<file path="src/rtl/countdown_pkg.sv">
// Shared types and helpers for the countdown scheduler.
package countdown_pkg;

    // Default sizing; the top exposes these as overridable parameters.
    localparam int unsigned DefNumReq = 4;
    localparam int unsigned DefCntW   = 4;

    // Job sequencing states.
    typedef enum logic [2:0] {
        StIdle,
        StLoad,
        StHalve,
        StRun,
        StDone
    } state_e;

    // Round-robin pointer value that places the given owner last in priority.
    function automatic int unsigned next_rr(input int unsigned owner,
                                            input int unsigned num_req);
        int unsigned nxt;
        nxt = owner + 32'd1;
        if (nxt >= num_req) begin
            nxt = 32'd0;
        end
        return nxt;
    endfunction

endpackage

</file>
<file path="src/rtl/rr_arbiter.sv">
// Combinational round-robin arbiter: picks the first set request at or after
// the pointer, wrapping around modulo NUM_REQ.
module rr_arbiter
    import countdown_pkg::*;
#(
    parameter int unsigned NUM_REQ = DefNumReq,
    parameter int unsigned IDX_W   = $clog2(NUM_REQ)
) (
    input  logic [NUM_REQ-1:0] req_i,
    input  logic [IDX_W-1:0]   ptr_i,
    output logic [NUM_REQ-1:0] win_o,
    output logic [IDX_W-1:0]   win_idx_o,
    output logic               any_o
);

    // Scan candidates in priority order starting at the pointer; first hit wins.
    always_comb begin
        int unsigned cand;
        logic [IDX_W-1:0] cand_idx;
        win_o     = '0;
        win_idx_o = '0;
        any_o     = 1'b0;
        cand      = 32'd0;
        cand_idx  = '0;
        for (int unsigned k = 0; k < NUM_REQ; k++) begin
            cand = 32'(ptr_i) + k;
            if (cand >= NUM_REQ) begin
                cand = cand - NUM_REQ;
            end
            cand_idx = IDX_W'(cand);
            if (!any_o && req_i[cand_idx]) begin
                any_o           = 1'b1;
                win_idx_o       = cand_idx;
                win_o[cand_idx] = 1'b1;
            end
        end
    end

endmodule

</file>
<file path="src/rtl/countdown_scheduler.sv">
// Shares one loadable down-counter between NUM_REQ requesters. A granted job
// loads its start value, optionally halves it once, counts down to zero and
// then pulses done to its owner. All outputs come straight from registers.
module countdown_scheduler
    import countdown_pkg::*;
#(
    parameter int unsigned NUM_REQ = DefNumReq,
    parameter int unsigned CNT_W   = DefCntW,
    parameter int unsigned IDX_W   = $clog2(NUM_REQ)
) (
    input  logic                     clk,
    input  logic                     nrst,
    input  logic [NUM_REQ-1:0]       req_i,
    input  logic [NUM_REQ*CNT_W-1:0] req_val_i,
    input  logic [NUM_REQ-1:0]       req_half_i,
    input  logic                     abort_i,
    output logic [NUM_REQ-1:0]       gnt_o,
    output logic [NUM_REQ-1:0]       done_o,
    output logic                     busy_o,
    output logic [IDX_W-1:0]         owner_o,
    output logic [CNT_W-1:0]         cnt_val_o,
    output logic                     zero_o
);

    state_e               state_q, state_d;
    logic [CNT_W-1:0]     cnt_q, cnt_d;
    logic [IDX_W-1:0]     owner_q, owner_d;
    logic [IDX_W-1:0]     ptr_q, ptr_d;
    logic [CNT_W-1:0]     val_q, val_d;
    logic                 half_q, half_d;
    logic [NUM_REQ-1:0]   gnt_q, gnt_d;
    logic [NUM_REQ-1:0]   done_q, done_d;
    logic                 busy_q, busy_d;
    logic                 zero_q, zero_d;

    logic [NUM_REQ-1:0]   win;
    logic [IDX_W-1:0]     win_idx;
    logic                 win_any;
    logic [CNT_W-1:0]     sel_val;
    logic                 sel_half;

    rr_arbiter #(
        .NUM_REQ (NUM_REQ),
        .IDX_W   (IDX_W)
    ) u_arb (
        .req_i     (req_i),
        .ptr_i     (ptr_q),
        .win_o     (win),
        .win_idx_o (win_idx),
        .any_o     (win_any)
    );

    // Pick the winner's start value and halve flag out of the packed inputs.
    always_comb begin
        sel_val  = '0;
        sel_half = 1'b0;
        for (int unsigned i = 0; i < NUM_REQ; i++) begin
            if (win[i]) begin
                sel_val  = req_val_i[i*CNT_W +: CNT_W];
                sel_half = req_half_i[i];
            end
        end
    end

    // Next-state logic; gnt/done are set on entry to LOAD/DONE so the registered
    // pulse coincides with the state it belongs to.
    always_comb begin
        state_d = state_q;
        cnt_d   = cnt_q;
        owner_d = owner_q;
        ptr_d   = ptr_q;
        val_d   = val_q;
        half_d  = half_q;
        gnt_d   = '0;
        done_d  = '0;

        unique case (state_q)
            StIdle: begin
                if (win_any) begin
                    owner_d = win_idx;
                    val_d   = sel_val;
                    half_d  = sel_half;
                    gnt_d   = win;
                    state_d = StLoad;
                end
            end
            StLoad: begin
                cnt_d   = val_q;
                state_d = half_q ? StHalve : StRun;
            end
            StHalve: begin
                cnt_d   = cnt_q >> 1;
                state_d = StRun;
            end
            StRun: begin
                if (cnt_q != '0) begin
                    cnt_d = cnt_q - 1'b1;
                end else begin
                    done_d[owner_q] = 1'b1;
                    state_d         = StDone;
                end
            end
            StDone: begin
                ptr_d   = IDX_W'(next_rr(32'(owner_q), NUM_REQ));
                state_d = StIdle;
            end
            default: begin
                state_d = StIdle;
            end
        endcase

        // Abort overrides everything: counter freezes, no done, owner still
        // loses its turn.
        if (abort_i && (state_q != StIdle)) begin
            state_d = StIdle;
            cnt_d   = cnt_q;
            done_d  = '0;
            ptr_d   = IDX_W'(next_rr(32'(owner_q), NUM_REQ));
        end

        busy_d = (state_d != StIdle);
        zero_d = (cnt_d == '0);
    end

    // State and output registers.
    always_ff @(posedge clk or negedge nrst) begin
        if (!nrst) begin
            state_q <= StIdle;
            cnt_q   <= '0;
            owner_q <= '0;
            ptr_q   <= '0;
            val_q   <= '0;
            half_q  <= 1'b0;
            gnt_q   <= '0;
            done_q  <= '0;
            busy_q  <= 1'b0;
            zero_q  <= 1'b1;
        end else begin
            state_q <= state_d;
            cnt_q   <= cnt_d;
            owner_q <= owner_d;
            ptr_q   <= ptr_d;
            val_q   <= val_d;
            half_q  <= half_d;
            gnt_q   <= gnt_d;
            done_q  <= done_d;
            busy_q  <= busy_d;
            zero_q  <= zero_d;
        end
    end

    assign gnt_o     = gnt_q;
    assign done_o    = done_q;
    assign busy_o    = busy_q;
    assign owner_o   = owner_q;
    assign cnt_val_o = cnt_q;
    assign zero_o    = zero_q;

endmodule

</file>
<file path="config.mk">
export PLATFORM = asap7
export DESIGN_NAME = countdown_scheduler
export DESIGN_NICKNAME = d
export VERILOG_FILES = /design/src/rtl/countdown_pkg.sv /design/src/rtl/rr_arbiter.sv /design/src/rtl/countdown_scheduler.sv
export SDC_FILE = /design/constraint.sdc
export NUM_CORES = 1
export LEC_CHECK = 0
export BUFFER_PORTS_ARGS = -buffer_cell BUFx4_ASAP7_75t_R
export CAP_MARGIN = 40
export CORE_ASPECT_RATIO = 0.5
export CORE_MARGIN = 2
export CORE_UTILIZATION = 60
export CORNER = TC
export CTS_BUF_LIST = BUFx2_ASAP7_75t_R BUFx4_ASAP7_75t_R BUFx8_ASAP7_75t_R
export CTS_CLUSTER_DIAMETER = 20
export CTS_CLUSTER_SIZE = 10
export DETAILED_ROUTE_END_ITERATION = 16
export PLACE_DENSITY = 0.88
export SLEW_MARGIN = 0
export SYNTH_ARGS = -nofsm -noshare
export SYNTH_HDL_FRONTEND = slang
export SYNTH_SLANG_ARGS = --single-unit
</file>
<file path="constraint.sdc">
# times in ps, capacitances in fF
create_clock -name clk -period 610 [get_ports clk]
set_input_delay 61 -clock clk [delete_from_list [all_inputs] [get_ports clk]]
set_output_delay 61 -clock clk [all_outputs]
set_load 1 [all_outputs]
</file>
<file path="asap7_excerpts/config.mk">
# Some lines of asap7/config.mk
# A value set with ?= is a default, which the design's own settings replace.
export DONT_USE_CELLS          = *x1p*_ASAP7* *xp*_ASAP7*
export DONT_USE_CELLS          += SDF* ICG*
export MIN_ROUTING_LAYER       ?= M2
export MIN_CLK_ROUTING_LAYER   ?= M4
export MAX_ROUTING_LAYER       ?= M7
</file>
<file path="asap7_excerpts/tech.lef">
# Some lines of asap7/lef/asap7_tech_1x_201209.lef
LAYER M1
  TYPE ROUTING ;
  DIRECTION VERTICAL ;
  PITCH 0.036 ;
  WIDTH 0.018 ;
END M1
LAYER M2
  TYPE ROUTING ;
  DIRECTION HORIZONTAL ;
  WIDTH 0.018 ;
  PITCH 0.045 0.036 ;
END M2
LAYER M3
  TYPE ROUTING ;
  DIRECTION VERTICAL ;
  PITCH 0.036 ;
  WIDTH 0.018 ;
END M3
LAYER M4
  TYPE ROUTING ;
  DIRECTION HORIZONTAL ;
  PITCH 0.048 ;
  WIDTH 0.024 ;
END M4
LAYER M5
  TYPE ROUTING ;
  DIRECTION VERTICAL ;
  PITCH 0.048 ;
  WIDTH 0.024 ;
END M5
LAYER M6
  TYPE ROUTING ;
  DIRECTION HORIZONTAL ;
  PITCH 0.064 ;
  WIDTH 0.032 ;
END M6
LAYER M7
  TYPE ROUTING ;
  DIRECTION VERTICAL ;
  PITCH 0.064 ;
  WIDTH 0.032 ;
  TYPE ROUTING ;
  DIRECTION VERTICAL ;
END M7
# Some lines of asap7/lef/asap7sc7p5t_28_R_1x_220121a.lef
SITE asap7sc7p5t
  CLASS CORE ;
  SIZE 0.054 BY 0.270 ;
END asap7sc7p5t
</file>
<file path="asap7_excerpts/setRC.tcl">
# Some lines of asap7/setRC.tcl
# Resistance in kohm and capacitance in fF, per um of wire. Final timing uses extracted values instead.
set_layer_rc -layer M2 -resistance 4.62311E-02 -capacitance 1.84542E-01
set_layer_rc -layer M3 -resistance 3.63251E-02 -capacitance 1.53955E-01
set_layer_rc -layer M4 -resistance 2.03083E-02 -capacitance 1.89434E-01
set_layer_rc -layer M5 -resistance 1.93005E-02 -capacitance 1.71593E-01
set_layer_rc -layer M6 -resistance 1.18619E-02 -capacitance 1.76146E-01
set_layer_rc -layer M7 -resistance 1.25311E-02 -capacitance 1.47030E-01
set_wire_rc -signal -resistance 3.23151E-02 -capacitance 1.73323E-01
set_wire_rc -clock -resistance 5.13971E-02 -capacitance 1.44549E-01
</file>
<file path="asap7_excerpts/cells.lib">
/* Excerpt of the cell library that the flow read, with its values unchanged. Cells: for some kinds
   of gate, the type with the most instances after synthesis (run 1). It also covers part of the
   worst setup path after layout (run 1). Some of that path's arcs have their delay table, in full.
   Further tables are examples, with their first few index points only. Units and nominal
   conditions, the same in each file, are given once. Other cells, attributes and tables are
   omitted. */
/* asap7/lib/NLDM/asap7sc7p5t_AO_RVT_TT_nldm_211120.lib.gz */
library (asap7sc7p5t_AO_RVT_TT_nldm_211120) {
  delay_model : table_lookup;
  capacitive_load_unit (1,ff);
  leakage_power_unit : "1pW";
  time_unit : "1ps";
  voltage_unit : "1V";
  nom_temperature : 25;
  nom_voltage : 0.7;
  operating_conditions (PVT_0P7V_25C) {
    process : 1;
    temperature : 25;
    voltage : 0.7;
  }
  cell (AO21x1_ASAP7_75t_R) {
    area : 0.08748;
    leakage_power () {
      value : 121.333;
    }
    pin (Y) {
      direction : output;
      function : "(A1 * A2) + (B)";
    }
    pin (A1) {
      direction : input;
      capacitance : 0.556025;
      rise_capacitance : 0.556025;
      fall_capacitance : 0.547479;
    }
    pin (A2) {
      direction : input;
      capacitance : 0.57002;
      rise_capacitance : 0.57002;
      fall_capacitance : 0.56961;
    }
    pin (B) {
      direction : input;
      capacitance : 0.570737;
      rise_capacitance : 0.56451;
      fall_capacitance : 0.570737;
    }
  }
}
/* asap7/lib/NLDM/asap7sc7p5t_INVBUF_RVT_TT_nldm_220122.lib.gz */
library (asap7sc7p5t_INVBUF_RVT_TT_nldm_211120) {
  cell (INVx1_ASAP7_75t_R) {
    area : 0.04374;
    leakage_power () {
      value : 51.1588;
    }
    pin (Y) {
      direction : output;
      function : "!A";
    }
    pin (A) {
      direction : input;
      capacitance : 0.619928;
      rise_capacitance : 0.619928;
      fall_capacitance : 0.619647;
    }
  }
}
/* asap7/lib/NLDM/asap7sc7p5t_OA_RVT_TT_nldm_211120.lib.gz */
library (asap7sc7p5t_OA_RVT_TT_nldm_211120) {
  lu_table_template (delay_template_7x7_x1) {
    variable_1 : input_net_transition;
    variable_2 : total_output_net_capacitance;
  }
  power_lut_template (power_template_7x7_x1) {
    variable_1 : input_transition_time;
    variable_2 : total_output_net_capacitance;
  }
  cell (OA21x2_ASAP7_75t_R) {
    area : 0.10206;
    leakage_power () {
      value : 177.822;
    }
    pin (Y) {
      direction : output;
      function : "(A1 * B) + (A2 * B)";
      timing () {
        related_pin : "A1";
        timing_sense : positive_unate;
        timing_type : combinational;
        cell_rise (delay_template_7x7_x1) {
          index_1 ("5, 10, 20, 40, 80, 160, 320");
          index_2 ("1.44, 2.88, 5.76, 11.52, 23.04, 46.08, 92.16");
          values ( \
            "21.0349, 24.7127, 31.0961, 42.888, 65.8592, 111.526, 202.702", \
            "22.5516, 26.2269, 32.6024, 44.4034, 67.3865, 113.053, 204.213", \
            "25.8528, 29.4723, 35.859, 47.6353, 70.6087, 116.278, 207.46", \
            "31.4207, 35.1185, 41.488, 53.3278, 76.3307, 122.024, 213.208", \
            "39.0918, 42.889, 49.3248, 61.2205, 84.3366, 130.022, 221.215", \
            "49.5126, 53.5061, 60.0619, 71.9549, 95.0135, 140.977, 232.102", \
            "62.9081, 67.4055, 74.4146, 86.3333, 109.276, 155.125, 246.276" \
          );
        }
      }
      internal_power () {
        related_pin : "B";
        when : "(!A1 * A2)";
        rise_power (power_template_7x7_x1) {
          index_1 ("5, 10");
          index_2 ("1.44, 2.88, 5.76");
          values ( \
            "0.171632, 0.179926, 0.188341", \
            "0.167973, 0.176017, 0.184647" \
          );
        }
      }
    }
    pin (A1) {
      direction : input;
      capacitance : 0.554684;
      rise_capacitance : 0.547145;
      fall_capacitance : 0.554684;
    }
    pin (A2) {
      direction : input;
      capacitance : 0.584891;
      rise_capacitance : 0.583924;
      fall_capacitance : 0.584891;
    }
    pin (B) {
      direction : input;
      capacitance : 0.572654;
      rise_capacitance : 0.572654;
      fall_capacitance : 0.565111;
    }
  }
}
/* asap7/lib/NLDM/asap7sc7p5t_SEQ_RVT_TT_nldm_220123.lib */
library (asap7sc7p5t_SEQ_RVT_TT_nldm_220123) {
  lu_table_template (delay_template_7x7) {
    variable_1 : input_net_transition;
    variable_2 : total_output_net_capacitance;
  }
  power_lut_template (passive_power_template_7x1) {
    variable_1 : input_transition_time;
  }
  cell (DFFASRHQNx1_ASAP7_75t_R) {
    area : 0.37908;
    leakage_power () {
      value : 288.555;
    }
    pin (QN) {
      direction : output;
      function : "IQN";
      timing () {
        related_pin : "CLK";
        timing_sense : non_unate;
        timing_type : rising_edge;
        cell_fall (delay_template_7x7) {
          index_1 ("5, 10, 20, 40, 80, 160, 320");
          index_2 ("0.72, 1.44, 2.88, 5.76, 11.52, 23.04, 46.08");
          values ( \
            "52.3163, 58.133, 67.2161, 80.6453, 102.26, 141.037, 216.121", \
            "54.0278, 59.8579, 68.9454, 82.3745, 103.994, 142.767, 217.848", \
            "57.3852, 63.2169, 72.3062, 85.7377, 107.359, 146.133, 221.215", \
            "63.0432, 68.8819, 77.9739, 91.4094, 113.046, 151.79, 226.828", \
            "71.2421, 77.1001, 86.1947, 99.6339, 121.274, 160.028, 235.072", \
            "82.509, 88.3227, 97.4044, 110.844, 132.466, 171.227, 246.26", \
            "97.6352, 103.419, 112.47, 125.896, 147.549, 186.348, 261.403" \
          );
        }
      }
    }
    pin (CLK) {
      direction : input;
      capacitance : 0.462899;
      rise_capacitance : 0.462899;
      fall_capacitance : 0.461096;
      internal_power () {
        when : "(!D * !RESETN * !SETN * !QN)";
        rise_power (passive_power_template_7x1) {
          index_1 ("5, 10");
          values ( \
            "0.267014, 0.264108" \
          );
        }
      }
    }
    pin (D) {
      direction : input;
      capacitance : 0.561679;
      rise_capacitance : 0.561679;
      fall_capacitance : 0.558755;
    }
    pin (RESETN) {
      direction : input;
      capacitance : 0.73979;
      rise_capacitance : 0.73979;
      fall_capacitance : 0.737324;
    }
    pin (SETN) {
      direction : input;
      capacitance : 1.07945;
      rise_capacitance : 1.07724;
      fall_capacitance : 1.07945;
    }
    ff (IQN,IQNN) {
      clear : "!SETN";
      clocked_on : "CLK";
      next_state : "!D";
      preset : "!RESETN";
    }
  }
}
/* asap7/lib/NLDM/asap7sc7p5t_SIMPLE_RVT_TT_nldm_211120.lib.gz */
library (asap7sc7p5t_SIMPLE_RVT_TT_nldm_211120) {
  lu_table_template (delay_template_7x7_x1) {
    variable_1 : input_net_transition;
    variable_2 : total_output_net_capacitance;
  }
  cell (AND3x1_ASAP7_75t_R) {
    area : 0.08748;
    pin (Y) {
      direction : output;
      function : "(A * B * C)";
      timing () {
        related_pin : "B";
        timing_sense : positive_unate;
        timing_type : combinational;
        cell_rise (delay_template_7x7_x1) {
          index_1 ("5, 10, 20, 40, 80, 160, 320");
          index_2 ("0.72, 1.44, 2.88, 5.76, 11.52, 23.04, 46.08");
          values ( \
            "22.9573, 26.7061, 33.1734, 44.982, 67.8443, 113.285, 204.001", \
            "24.1001, 27.8392, 34.2918, 46.1185, 68.9829, 114.424, 205.138", \
            "26.3619, 30.0796, 36.5231, 48.3377, 71.2109, 116.645, 207.375", \
            "30.2558, 34.1009, 40.6426, 52.5282, 75.4107, 120.863, 211.598", \
            "36.0929, 39.9638, 46.6283, 58.6928, 81.8073, 127.282, 218.033", \
            "44.0733, 48.1499, 54.9234, 67.0659, 90.2441, 136.11, 226.82", \
            "55.2132, 59.7234, 66.812, 79.244, 102.313, 148.075, 239.221" \
          );
        }
      }
    }
    pin (A) {
      direction : input;
      capacitance : 0.589755;
      rise_capacitance : 0.589102;
      fall_capacitance : 0.589755;
    }
    pin (B) {
      direction : input;
      capacitance : 0.553015;
      rise_capacitance : 0.553015;
      fall_capacitance : 0.541101;
    }
    pin (C) {
      direction : input;
      capacitance : 0.55229;
      rise_capacitance : 0.55229;
      fall_capacitance : 0.539277;
    }
  }
}
</file>
=== Word level (Yosys, flattened, before mapping) ===
Cells that the tools add are included.

* Add/sub/neg operators: 9
* Multiply operators: 0
* Div/mod/pow operators: 0
* Order comparisons: 15
* Equality and inequality tests: 4
* Shift-type cells: 0
* Mux-type cells: 58
* Bitwise logic cells: 3
* Reductions and logical operators: 19

{| class="wikitable"
|+ Operator list
! kind !! count
|-
| $mux W4 || 15
|-
| $mux W2 || 11
|-
| $mux W1 || 18
|-
| $lt A2 B3 Y1 const B || 5
|-
| $ge A3 B3 Y1 const B || 4
|-
| $or A4 B4 Y4 || 3
|-
| $pmux W3 S4 || 1
|-
| $pmux W4 S3 || 1
|-
| $demux W1 S2 || 5
|-
| $ge A2 B1 Y1 const B || 5
|-
| $logic_and A1 B1 Y1 || 9
|-
| $mux W3 || 3
|-
| $bmux W1 S2 || 4
|-
| $sub A2 B1 Y2 const B || 4
|-
| $add A2 B1 Y3 const B || 2
|-
| $add A2 B2 Y3 const B || 2
|-
| $eq A3 B2 Y1 const B || 2
|-
| $reduce_bool A3 Y1 || 2
|-
| $logic_not A4 Y1 || 1
|-
| $reduce_bool A4 Y1 || 1
|-
| $sub A4 B1 Y4 const B || 1
|-
| $eq A3 B1 Y1 const B || 1
|-
| $eq A3 B3 Y1 const B || 1
|-
| $ge A2 B3 Y1 const B || 1
|-
| other kinds (4) || 6
|}

* Register bits after elaboration: 26
* Bits in latches: 0
* Bits in writable memories: 0
* Memory bits (read-only): 0
* Input port bits: 27
* Output and inout port bits: 16
* Logic and storage cells: 118
* Memories: 0

=== Logic depth before layout (Yosys ltp) ===
Gate-level depths: netlist (run 1).

* Depth after elaboration: 18
* Depth in mapped cells: 7
* Mapped depth without buffers: 5

=== Modules after synthesis ===
A second synthesis (run 1) with hierarchy kept.

* Cell total of the unflattened synthesis: 179
* Area total of the unflattened synthesis: 24.086 µm²

{| class="wikitable"
|+ By module, submodules not included
! module !! instances !! cells each !! area an instance (µm²) !! seq. area each (µm²)
|-
| countdown_scheduler || 1 || 150 || 20.849 || 9.856
|-
| rr_arbiter || 1 || 29 || 3.237 || 0.000
|}

=== Least setup slack after synthesis (run 1) ===
No wires, ideal clock.

* Path type: register to register
* From: register state_q[1]
* To: register zero_q, in the netlist zero_o
* Setup time: 22.4 ps
* Arrival: 213.8 ps
* Data required time: 587.6 ps
* Slack: 373.8 ps
* Cell stages (with the launch flop): 8
* Buffers on the path: 2
* Period minus slack after synthesis: 236.2 ps
* Path through: DFFASRHQNx1 -> BUFx6f -> NAND2x1 -> AND3x2 -> BUFx6f -> NOR2x1 -> AOI211x1 -> AND4x1

* Word-level cells in the longest chain between the ends: 4
* Elaborated cells on any way between the ends: 8
* Classes of those cells: eq/ne (3); mux (2); reduce/logical (3)

{| class="wikitable"
|+ Ends and longest elaborated chain
! element !! line !! text
|-
| start, declared || countdown_scheduler.sv:25 || <nowiki>state_e state_q, state_d;</nowiki>
|-
| start signal, assigned || countdown_scheduler.sv:128 || <nowiki>state_q <= StIdle;</nowiki>
|-
| start signal, assigned || countdown_scheduler.sv:139 || <nowiki>state_q <= state_d;</nowiki>
|-
| $eq A3 B2 Y1 (tied with other cells) || countdown_scheduler.sv:77 || <nowiki>unique case (state_q)</nowiki>
|-
| $pmux W4 S3 / $logic_and A1 B1 Y1 (equally long branches) || countdown_scheduler.sv:77, countdown_scheduler.sv:114 ||
|-
| $mux W4 (*) || countdown_scheduler.sv:114 || <nowiki>if (abort_i && (state_q != StIdle)) begin</nowiki>
|-
| $logic_not A4 Y1 (*) || countdown_scheduler.sv:122 || <nowiki>zero_d = (cnt_d == '0);</nowiki>
|-
| named net zero_d || countdown_scheduler.sv:34 || <nowiki>logic zero_q, zero_d;</nowiki>
|-
| end signal, assigned || countdown_scheduler.sv:148 || <nowiki>zero_q <= zero_d;</nowiki>
|-
| end, declared || countdown_scheduler.sv:34 ||
|}

The timed path passes the listed nets; every way through them passes the cells marked *.
A chain may end at the register's enable or synchronous reset.

=== Worst setup path after layout (run 1) ===
* From: register ptr_q[1]
* To: register half_q

* Word-level cells in the longest chain between the ends: 18
* Elaborated cells on any way between the ends: 65
* Classes of those cells: add/sub (7); order compare (12); mux (32); bitwise (3); reduce/logical (11)

{| class="wikitable"
|+ Ends and longest elaborated chain
! element !! line !! text
|-
| start, declared || countdown_scheduler.sv:28 || <nowiki>logic [IDX_W-1:0] ptr_q, ptr_d;</nowiki>
|-
| start signal, assigned || countdown_scheduler.sv:142 || <nowiki>ptr_q <= ptr_d;</nowiki>
|-
| branches (longest 18 deep; another with $add A2 B1 Y3) || -- ||
|-
| end signal, assigned || countdown_scheduler.sv:144 || <nowiki>half_q <= half_d;</nowiki>
|-
| end, declared || countdown_scheduler.sv:30 || <nowiki>logic half_q, half_d;</nowiki>
|}

Parallel ways; which one is timed is not known. The select of a mux whose other input is x is not followed.

=== The excerpt's cells in the synthesized netlist (run 1) ===
{| class="wikitable"
|+ Instances and area
! cell !! count !! total area (µm²)
|-
| INVx1 || 28 || 1.225
|-
| DFFASRHQNx1 || 26 || 9.856
|-
| OA21x2 || 14 || 1.429
|-
| AO21x1 || 14 || 1.225
|-
| AND3x1 || 10 || 0.875
|-
| other types (24) || 76 || 8.690
|-
| all cells || 168 || 23.299
|}

=== Slew, load and delay along the final worst setup path (run 1) ===
Loads are pin plus wire capacitance. Wire resistance can move a delay away from a plain table lookup.

* Path type: register to register
* Launch clock arrival: 51.1 ps

{| class="wikitable"
|+ Arcs
! cell !! pins !! transitions !! wire delay to the input (ps) !! input transition (ps) !! load capacitance (fF) !! cell delay (ps)
|-
| DFFASRHQNx1 || CLK -> QN || rise -> fall || 0.0 || 43.4 || 11.12 || 111.8
|-
| AND2x2 || A -> Y || fall -> fall || 0.8 || 94.5 || 1.67 || 45.1
|-
| OAI21x1 || A2 -> Y || fall -> rise || 0.1 || 13.7 || 0.61 || 12.2
|-
| AND3x1 || B -> Y || rise -> rise || 0.0 || 21.2 || 3.94 || 41.0
|-
| AO222x2 || C2 -> Y || rise -> rise || 0.2 || 41.1 || 0.97 || 30.8
|-
| OA21x2 || A1 -> Y || rise -> rise || 0.1 || 12.3 || 0.68 || 21.4
|}

* Arrival: 314.7 ps
* Data required time: 647.7 ps
* Slack: 333.0 ps

==> results of run 1 <==
[power groups by stage]
| stage | Combinational (uW) | Clock (uW) | Sequential [uW] |
|---|---|---|---|
| after global routing | 154 | 22.8 | 99.0 |
| after detailed placement | 147 | 0 | 98.9 |
| after floorplan | 139 | 0 | 86.7 |
| after global placement | 145 | 0 | 98.2 |
| final | 147 | 21.2 | 97.5 |
| after CTS | 147 | 21.7 | 97.1 |
[cells by family after synthesis]
| kind of cell | synth area share, % |
|---|---|
| other | 0.188 |
| and+or+nand+nor | 18.3 |
| xor gates and xnor gates | 0.688 |
| DFF | 42.3 |
| buffers and inverters | 11.3 |
| AOI/OAI and AO/OA | 27.2 |
[layer usage]
| layer | global-route usage, % | up-vias | routed length (microns) |
|---|---|---|---|
| M1 | - | 673 | - |
| M2 | 11.2 | 944 | 157 |
| M3 | 12.4 | 133 | 254 |
| M4 | 1.94 | 39 | 47 |
| M5 | 3.57 | 0 | 50 |
| M6 | 0 | 0 | 0 |
| M7 | 0 | - | 0 |
[how the worst max path moves through the flow]
stage | to
after floorplan | zero_o$_DFF_PN1_
after global placement | val_q[0]$_DFFE_PN0P_
after detailed placement | val_q[2]$_DFFE_PN0P_
after CTS | val_q[3]$_DFFE_PN0P_
after global routing | val_q[2]$_DFFE_PN0P_
final | half_q$_DFFE_PN0P_
[area by class of cell]
cell class                      count  area, sq um  area share [%]
Clock buffer                        3        0.219           0.767
Sequential cell                    26         9.86            34.6
Multi-Input combinational cell    101         10.8            37.7
Inverter                           29         1.30            4.55
Tie cell                           26         1.14            3.99
Timing Repair Buffer               42         4.29            15.0
Clock inverter                      1       0.0729           0.256
Tap cell                           30        0.875            3.07
[synthesized netlist by cell type, types with 4 or more instances]
| cell | n |
|---|---|
| OAI22x1 | 4 |
| AOI21x1 | 5 |
| AND2x2 | 11 |
| INVx1 | 28 |
| AO222x2 | 5 |
| OAI21x1 | 5 |
| AO21x1 | 14 |
| OA21x2 | 14 |
| BUFx3 | 4 |
| AO32x1 | 4 |
| NAND2x1 | 12 |
| DFFASRHQNx1 | 26 |
| BUFx6f | 6 |
| AND3x1 | 10 |
[sequential cells by signal, indices dropped and copies added, names as in the netlist]
register   flops
gnt_o          4
done_o         4
ptr_q          2
busy_o         1
zero_o         1
cnt_val_o      4
owner_o        2
half_q         1
state_q        3
val_q          4
[per-stage QoR]
stage / cells / util (%) / area (sq um) / hold slack (ps) / setup slack [ps]
after floorplan: 193 / - / 24.4 / 34.3 / 374
after global placement: 254 / 79.6 / 28.2 / 70.1 / 337
after detailed placement: 254 / 79.6 / 28.2 / 70.3 / 338
after CTS: 258 / 80.5 / 28.5 / 10.8 / 336
after global routing: 258 / 80.5 / 28.5 / 8.85 / 324
final: 258 / 80.5 / 28.5 / 9.42 / 333
==> impl_metrics.yaml, run 1 <==
die:
  ios: 43
  initial_utilization_pct: 65.8
  dieArea_sq_um: 108
  rows: 15
  die_h_microns: 8.41
  core_area_sq_um: 35.4
  dieWidth_microns: 12.8
worst_setup_path:
  cp_max_fo: 10
  startpoint: "ptr_q[1]$_DFFE_PN0P_"
  crit_path_end_kind: "flop"
  crit_buf_inv: 0
  cp_slowest_cell: "DFFASRHQNx1"
  max_stage_delay_ps: 112
  reg2regPathDepth: 5
  rr_endpoint: "half_q$_DFFE_PN0P_"
  crit_type: "reg2reg"
  reg2reg_slack_ps: 333
  cp_data_arrival_time_ps: 315
  cp_cell_sequence: "AND2x2 > OAI21x1 > AND3x1 > AO222x2 > OA21x2"
  crit_path_start_kind: "flop"
  required_ps: 648
  critPathTopFamily: "flip-flops"
  cp.depth: 5
  timing.rr.start: "ptr_q[1]$_DFFE_PN0P_"
route:
  dr_total_vias: 1789
  finalWirelength_microns: 509
  wire_per_inst_microns: 1.97
  drt_first_pass_iters: 2
  drt_iter0_drc: 33
  drcViolationCount: 0
  drtAntennaViolNets: 0
  vias_per_cell: 6.93
finish:
  drive_above_1_share_pct: 36.0
  layout_common_cells: "BUFx4, INVx1, DFFASRHQNx1, TIEHIx1"
  fillers: 194
  fin_nets: 256
  antennaDiodeCount: 0
  syn_to_final_growth_pct: 22.3
  layout_commonest_cell: "BUFx4"
sta:
  slew_viol_final: 0
  grt_setup_unrepaired: "no"
  fmax_mhz: 3610
  worst_clock_skew_ps: 5.51
  min_period_over_period_pct: 45.4
  setup_viol: 0
  finalHoldViolCount: 0
  period_needed_ps: 277
  finalSetupTns_ps: 0
  maxSlewHeadroom_pct: 64.9
  tightestPinTransition_ps: 112
power:
  leakage_uw: 0.0197
  power_density_nw_per_um2: 9320
  power.internal_uw: 156
  seq_power_share_pct: 36.7
  p_sw_uw: 110
  clkPwrFrac_pct: 8.0
  p_sw_share_pct: 41.4
  peakVddDrop_mv: 2.84
  power.share.combinational_pct: 55.3
  total_power_uw: 266
clock_tree:
  clk_path_buf_depth: 2
  cts-hold-fix-buffers: 0
  cts.htree.levels: 1
  tritoncts: "built"
  insertion_delay_ps: 52
  clockRootBuffer: "BUFx2"
  cts_buffers: 3
  postCtsSetupRepairBufs: 0
  cts_resized: 0
  cts.clk_slew.worst_paths_ps: 43
  cts_sinks: 26
yosys:
  netlist_instances: 168
  async_flop_share_pct: 100
  syn_area_sq_um: 23.3
  synth_seq_area_share_pct: 42.3
  synth_ff_type: "DFFASRHQNx1"
  yosys_warnings: 1
  synthTopCellsByArea: "DFFASRHQNx1, OA21x2, AO21x1"
  synth_top_area_share_pct: 42.3
  avgSynthCellArea_sq_um: 0.139
  synth_top_cell_by_area: "DFFASRHQNx1"
  yosysUniqueCellTypes: 29
  ys_ff_latch: 26
global_route:
  grt_max_degree: 27
  overflow: 0
  grt_pass1_wl_microns: 819
  grt_pass1_vias: 1704
  grt_use_total_pct: 5.96
placement:
  numPortBuffers: 42
  gp_congestion: 0.512
  dpl.hpwl_microns: 418
run:
  max_cap_violations: 0
status:
  outcome: "finished clean"
hold_path:
  holdCritPathClass: "in2async"
Note: power is estimated with default switching activity, not from simulation.
==> run 2, diff against run 1 <==
Settings changed: CORE_UTILIZATION 60 to 56, PLACE_DENSITY 0.88 to 0.83.
Clock period 610 ps to 270 ps, I/O delays scaled along.
==> run 2 against run 1 <==
  * Cell area grew 3.3%
  * Sequential power grew 100%
  * Combinational power grew to 2.6 times the previous value
  * Cell count grew 4.7%
  * Core utilization shrank 4.9 points
  * Routed wire length shrank 1.2%
  * Critical path depth is the same
  * Critical endpoint unchanged
  * Largest cell class unchanged
==> impl_metrics.yaml, run 2 (synthesis results as in run 1) <==
finish:
  instances_no_fill: 270
  layout_commonest_cell: "BUFx4"
  syn_to_final_growth_pct: 26.3
  fillers: 203
  finalInstanceArea_sq_um: 29.4
  antennaDiodeCount: 0
  drive_above_1_share_pct: 38.7
  fin_nets: 266
  layout_common_cells: "BUFx4, INVx1, DFFASRHQNx1, TIEHIx1"
route:
  wire_per_inst_microns: 1.86
  drt_iter0_drc: 35
  drt_first_pass_iters: 3
  vias_per_cell: 7.00
  drcViolationCount: 0
  drtAntennaViolNets: 0
  dr_total_vias: 1889
  finalWirelength_microns: 503
clock_tree:
  cts_buffers: 3
  postCtsSetupRepairBufs: 0
  cts_sinks: 26
  insertion_delay_ps: 55
  tritoncts: "built"
  clk_path_buf_depth: 2
  cts.clk_slew.worst_paths_ps: 50
  clockRootBuffer: "BUFx2"
  cts.htree.levels: 1
run:
  max_cap_violations: 0
worst_setup_path:
  cp_max_fo: 11
  max_stage_delay_ps: 79
  cp_data_arrival_time_ps: 296
  reg2regPathDepth: 5
  cp_cell_sequence: "BUFx3 > AND3x1 > NAND2x1 > AO21x1 > OA21x2"
  reg2reg_slack_ps: 11
  crit_type: "reg2reg"
  critPathTopFamily: "flip-flops"
  crit_path_end_kind: "flop"
  required_ps: 307
  crit_buf_inv: 1
  rr_endpoint: "half_q$_DFFE_PN0P_"
  cp_slowest_cell: "DFFASRHQNx1"
  crit_path_start_kind: "flop"
  timing.rr.start: "state_q[1]$_DFF_PN0_"
die:
  die_h_microns: 8.56
  dieWidth_microns: 13.1
  core_area_sq_um: 39.0
  dieArea_sq_um: 112
  initial_utilization_pct: 59.8
  ios: 43
  rows: 16
power:
  leakage_uw: 0.0208
  peakVddDrop_mv: 6.79
  power_density_nw_per_um2: 21100
sta:
  finalSetupTns_ps: 0
  period_needed_ps: 259
  tightestPinTransition_ps: 111
  slew_viol_final: 0
  fmax_mhz: 3860
  setup_viol: 0
  maxSlewHeadroom_pct: 65.2
  finalHoldViolCount: 0
  grt_setup_unrepaired: "no"
  worst_clock_skew_ps: 7.79
  min_period_over_period_pct: 95.9
hold_path:
  holdCritPathClass: "in2async"
placement:
  dpl.hpwl_microns: 402
  numPortBuffers: 42
  placed_area_sq_um: 28.9
  dpl.cell_count: 262
  gp_congestion: 0.542
global_route:
  grt_max_degree: 26
  grt_use_total_pct: 5.40
  grt_pass1_vias: 1706
  grt_pass1_wl_microns: 811
  overflow: 0
status:
  outcome: "finished clean"
run 2: cell count changes in the layout (fill, tap and decap cells not counted), sizes merged:
| cell | before | now |
|---|---|---|
| BUF | 45 | 55 |
run 2: worst max path at each step:
stage,from,end,slack (ps),depth (start not counted)
CTS,state_q[1]$_DFF_PN0_,half_q$_DFFE_PN0P_,14,5
finish,state_q[1]$_DFF_PN0_,half_q$_DFFE_PN0P_,11,5
global placement,state_q[1]$_DFF_PN0_,cnt_val_o[1]$_DFF_PN0_,27,6
global route,state_q[1]$_DFF_PN0_,half_q$_DFFE_PN0P_,7,5
floorplan,state_q[1]$_DFF_PN0_,zero_o$_DFF_PN1_,34,7
detailed placement,state_q[1]$_DFF_PN0_,cnt_val_o[0]$_DFF_PN0_,25,6
run 2: power by group:
part / internal, uW / total, uW / switching (uW)
clock network: 13.2 / 49.5 / 36.3
registers: 160 / 196 / 35.6
logic: 195 / 376 / 180
total: 369 / 621 / 252
run 2: layer usage:
layer / vias up / GRT usage (%) / routed length, microns / share of wire (%)
M2: 1015 / 11.0 / 170 / 34
M3: 145 / 10.9 / 249 / 50
M4: 36 / 1.65 / 44 / 8.7
M6: 0 / 0 / 0 / 0
M1: 693 / - / - / -
M7: - / 0 / 0 / 0
M5: 0 / 2.73 / 39 / 7.8
run 2: tightest hold or removal path, stage by stage:
cell and delay, ps:
BUFx2 14, BUFx2 16, BUFx2 16, BUFx4 24
run 2: through the flow:
step	setup WS [ps]	total power, uW	utilization, %	hold WS [ps]
after floorplan	33.8	510	-	0.332
after global placement	26.7	570	74.1	40.0
after global routing	7.10	645	75.6	4.39
after detailed placement	25.1	575	74.1	40.5
after CTS	13.9	623	75.6	4.61
final	11.0	621	75.6	5.12
run 2: final cells by class:
cell class | instances | area [sq um] | share of cell area [%]
multi-input cells | 101 | 10.8 | 36.6
flip-flops and latches | 26 | 9.86 | 33.5
repair buffers | 52 | 5.16 | 17.5
inverters | 29 | 1.30 | 4.41
tie cells | 26 | 1.14 | 3.86
well taps | 32 | 0.933 | 3.17
clock buffers | 3 | 0.219 | 0.743
clock inverters | 1 | 0.0729 | 0.248
run 2: what timing repair did:
action | CTS | global route
endpoints found under the hold margin | 26 | 0
resized for setup | 0 | 0
hold buffers | 4 | 0
==> run 3, diff against run 2 <==
Settings changed: SYNTH_HIERARCHICAL set to 1, SYNTH_MINIMUM_KEEP_SIZE set to 0.
==> run 3 against run 2 <==
  * The run now ends with negative setup slack unresolved
  * Highest routed layer unchanged
  * Synthesized area is 3.4% higher
  * Largest power group unchanged
  * Register-to-register slack worse by 26 ps
  * Clock power is 2% lower
==> impl_metrics.yaml, run 3 <==
power:
  power_density_nw_per_um2: 21100
  leakage_uw: 0.0231
  peakVddDrop_mv: 6.80
route:
  drt_first_pass_iters: 2
  wire_per_inst_microns: 1.74
  vias_per_cell: 6.48
  routed-wl-m3_microns: 246
  drt_iter0_drc: 45
  dr_total_vias: 1891
  drcViolationCount: 0
  drtAntennaViolNets: 0
  wl_m4_microns: 46
  finalWirelength_microns: 508
  wl_m2_microns: 172
clock_tree:
  insertion_delay_ps: 53
  clockRootBuffer: "BUFx2"
  tritoncts: "built"
  cts.htree.levels: 1
  cts_buffers: 3
  cts_sinks: 26
  cts.clk_slew.worst_paths_ps: 47
  clk_path_buf_depth: 2
placement:
  dpl.cell_count: 285
  numPortBuffers: 42
  place_ws_ps: -18.2
  dpl.hpwl_microns: 424
  gp_congestion: 0.535
global_route:
  grt_pass1_vias: 1774
  grt_pass1_wl_microns: 822
  grt_max_degree: 27
  grt_use_total_pct: 5.36
  overflow: 0
yosys:
  async_flop_share_pct: 100
  yosysMostFrequentCell: "INVx1"
  synth_ff_type: "DFFASRHQNx1"
  yosys-top-cells-count: "INVx1, DFFASRHQNx1, AO21x1"
  synth_seq_area_share_pct: 40.9
  yosys_warnings: 33
  yosysUniqueCellTypes: 32
  synthTopCellsByArea: "DFFASRHQNx1, AO21x1, INVx1"
  synth_top_area_share_pct: 40.9
  syn_area_sq_um: 24.1
  netlist_instances: 179
  ys_ff_latch: 26
  avgSynthCellArea_sq_um: 0.135
  synth_top_cell_by_area: "DFFASRHQNx1"
die:
  dieArea_sq_um: 115
  rows: 16
  dieWidth_microns: 13.3
  core_area_sq_um: 39.7
  die_h_microns: 8.64
  ios: 43
  initial_utilization_pct: 60.7
hold_path:
  holdCritPathClass: "in2reg"
  hold_end: "state_q[2]$_DFF_PN0_"
  min_from: "abort_i"
  min_path_cells: 3
finish:
  layout_commonest_cell: "BUFx4"
  layout_common_cells: "BUFx4, INVx1, DFFASRHQNx1, TIEHIx1, AO21x1"
  drive_above_1_share_pct: 40.8
  instances_no_fill: 292
  fin_nets: 288
  antennaDiodeCount: 0
  syn_to_final_growth_pct: 29.8
  finish.utilization_pct: 78.9
worst_setup_path:
  cp_data_arrival_time_ps: 338
  reg2reg_slack_ps: -14
  crit_path_end_kind: "flop"
  rr_endpoint: "val_q[1]$_DFFE_PN0P_"
  crit_type: "reg2reg"
  cp_max_fo: 7
  reg2regPathDepth: 8
  timing.rr.start: "ptr_q[1]$_DFFE_PN0P_"
  crit_path_start_kind: "flop"
  required_ps: 324
sta:
  setup_viol: 5
  period_needed_ps: 284
  finalHoldViolCount: 0
  holdWs_ps: 12.1
  slew_viol_final: 0
  maxSlewHeadroom_pct: 64.0
  fmax_mhz: 3520
  grt_setup_unrepaired: "yes"
  tightestPinTransition_ps: 115
  post-route-worst-setup-slack_ps: -14.5
  worst_clock_skew_ps: 7.53
  min_period_over_period_pct: 105
run:
  max_cap_violations: 0
status:
  outcome: "finished with violations"
  violations: "negative setup slack"
==> run 3: cell count changes in the layout (fill, tap and decap cells not counted), sizes merged, moves of 4 or more <==
cell	before	now
OA211	0	11
BUF	55	65
AND2	11	3
AO221	0	6
AO21	14	19
AO222	5	0
INV	30	35
OR2	1	6
AND3	11	15
AO32	4	0
OA21	14	10
==> run 3: worst max-delay path by stage <==
| stage | startpoint | to | slack (ps) |
|---|---|---|---|
| final | ptr_q[1]$_DFFE_PN0P_ | val_q[1]$_DFFE_PN0P_ | -14 |
| after floorplan | ptr_q[1]$_DFFE_PN0P_ | half_q$_DFFE_PN0P_ | -11 |
| after detailed placement | ptr_q[1]$_DFFE_PN0P_ | val_q[1]$_DFFE_PN0P_ | -18 |
| after global routing | ptr_q[1]$_DFFE_PN0P_ | val_q[1]$_DFFE_PN0P_ | -20 |
| after global placement | ptr_q[1]$_DFFE_PN0P_ | half_q$_DFFE_PN0P_ | -13 |
| after CTS | ptr_q[1]$_DFFE_PN0P_ | val_q[1]$_DFFE_PN0P_ | -14 |
==> run 3: power by group <==
part	switching [uW]	total (uW)	internal, uW
Clock	35.2	48.4	13.2
Sequential	32.3	189	157
Combinational	191	421	230
Total	259	658	400
==> run 3: cell families after synthesis <==
logic type,count (synthesis),synth area share (%)
AOI/OAI and AO/OA,60,28.4
xor gates and xnor gates,1,0.666
buffers and inverters,44,12.1
DFF,26,40.9
other,1,0.182
and+or+nand+nor,47,17.7
==> run 3: cell type report <==
class	instances	area [sq um]
Timing Repair Buffer	62	6.07
Clock inverter	1	0.0729
Tie cell	26	1.14
Inverter	34	1.66
Tap cell	32	0.933
Fill cell	224	8.38
Clock buffer	3	0.219
Multi-Input combinational cell	108	11.3
Sequential cell	26	9.86
==> run 3: what timing repair did <==
item / in CTS / in global routing
gates resized for setup: 1 / 0
setup buffers: 1 / 0
endpoints found under the setup margin: 5 / 5
hold buffers: 2 / 0
hold endpoints to repair: 26 / 0
==> run 3: routing by layer <==
metal	vias to the layer above	global-route usage (%)	share of wire [%]
M4	33	1.98	9.1
M1	749	-	-
M6	0	0	0
M2	996	10.6	34
M3	113	10.7	48
M7	-	0	0
M5	0	2.97	8.5
==> run 3: worst max-delay path: stages, from the launching register on <==
cell	delay, ps
DFFASRHQNx1	77
INVx3	28
INVx8	10
AO22x2	26
OA211x2	35
AND2x4	23
AO221x1	27
OA211x2	35
OA21x2	24
==> run 3: through the flow <==
stage,TNS [ps],power (uW),instance area (sq um)
2_1_floorplan,-46.6,525,25.3
3_3_place_gp,-62.3,604,30.7
5_1_grt,-91.9,684,31.3
6_report,-65.9,658,31.3
4_1_cts,-61.1,660,31.3
3_5_place_dp,-82.7,610,30.7
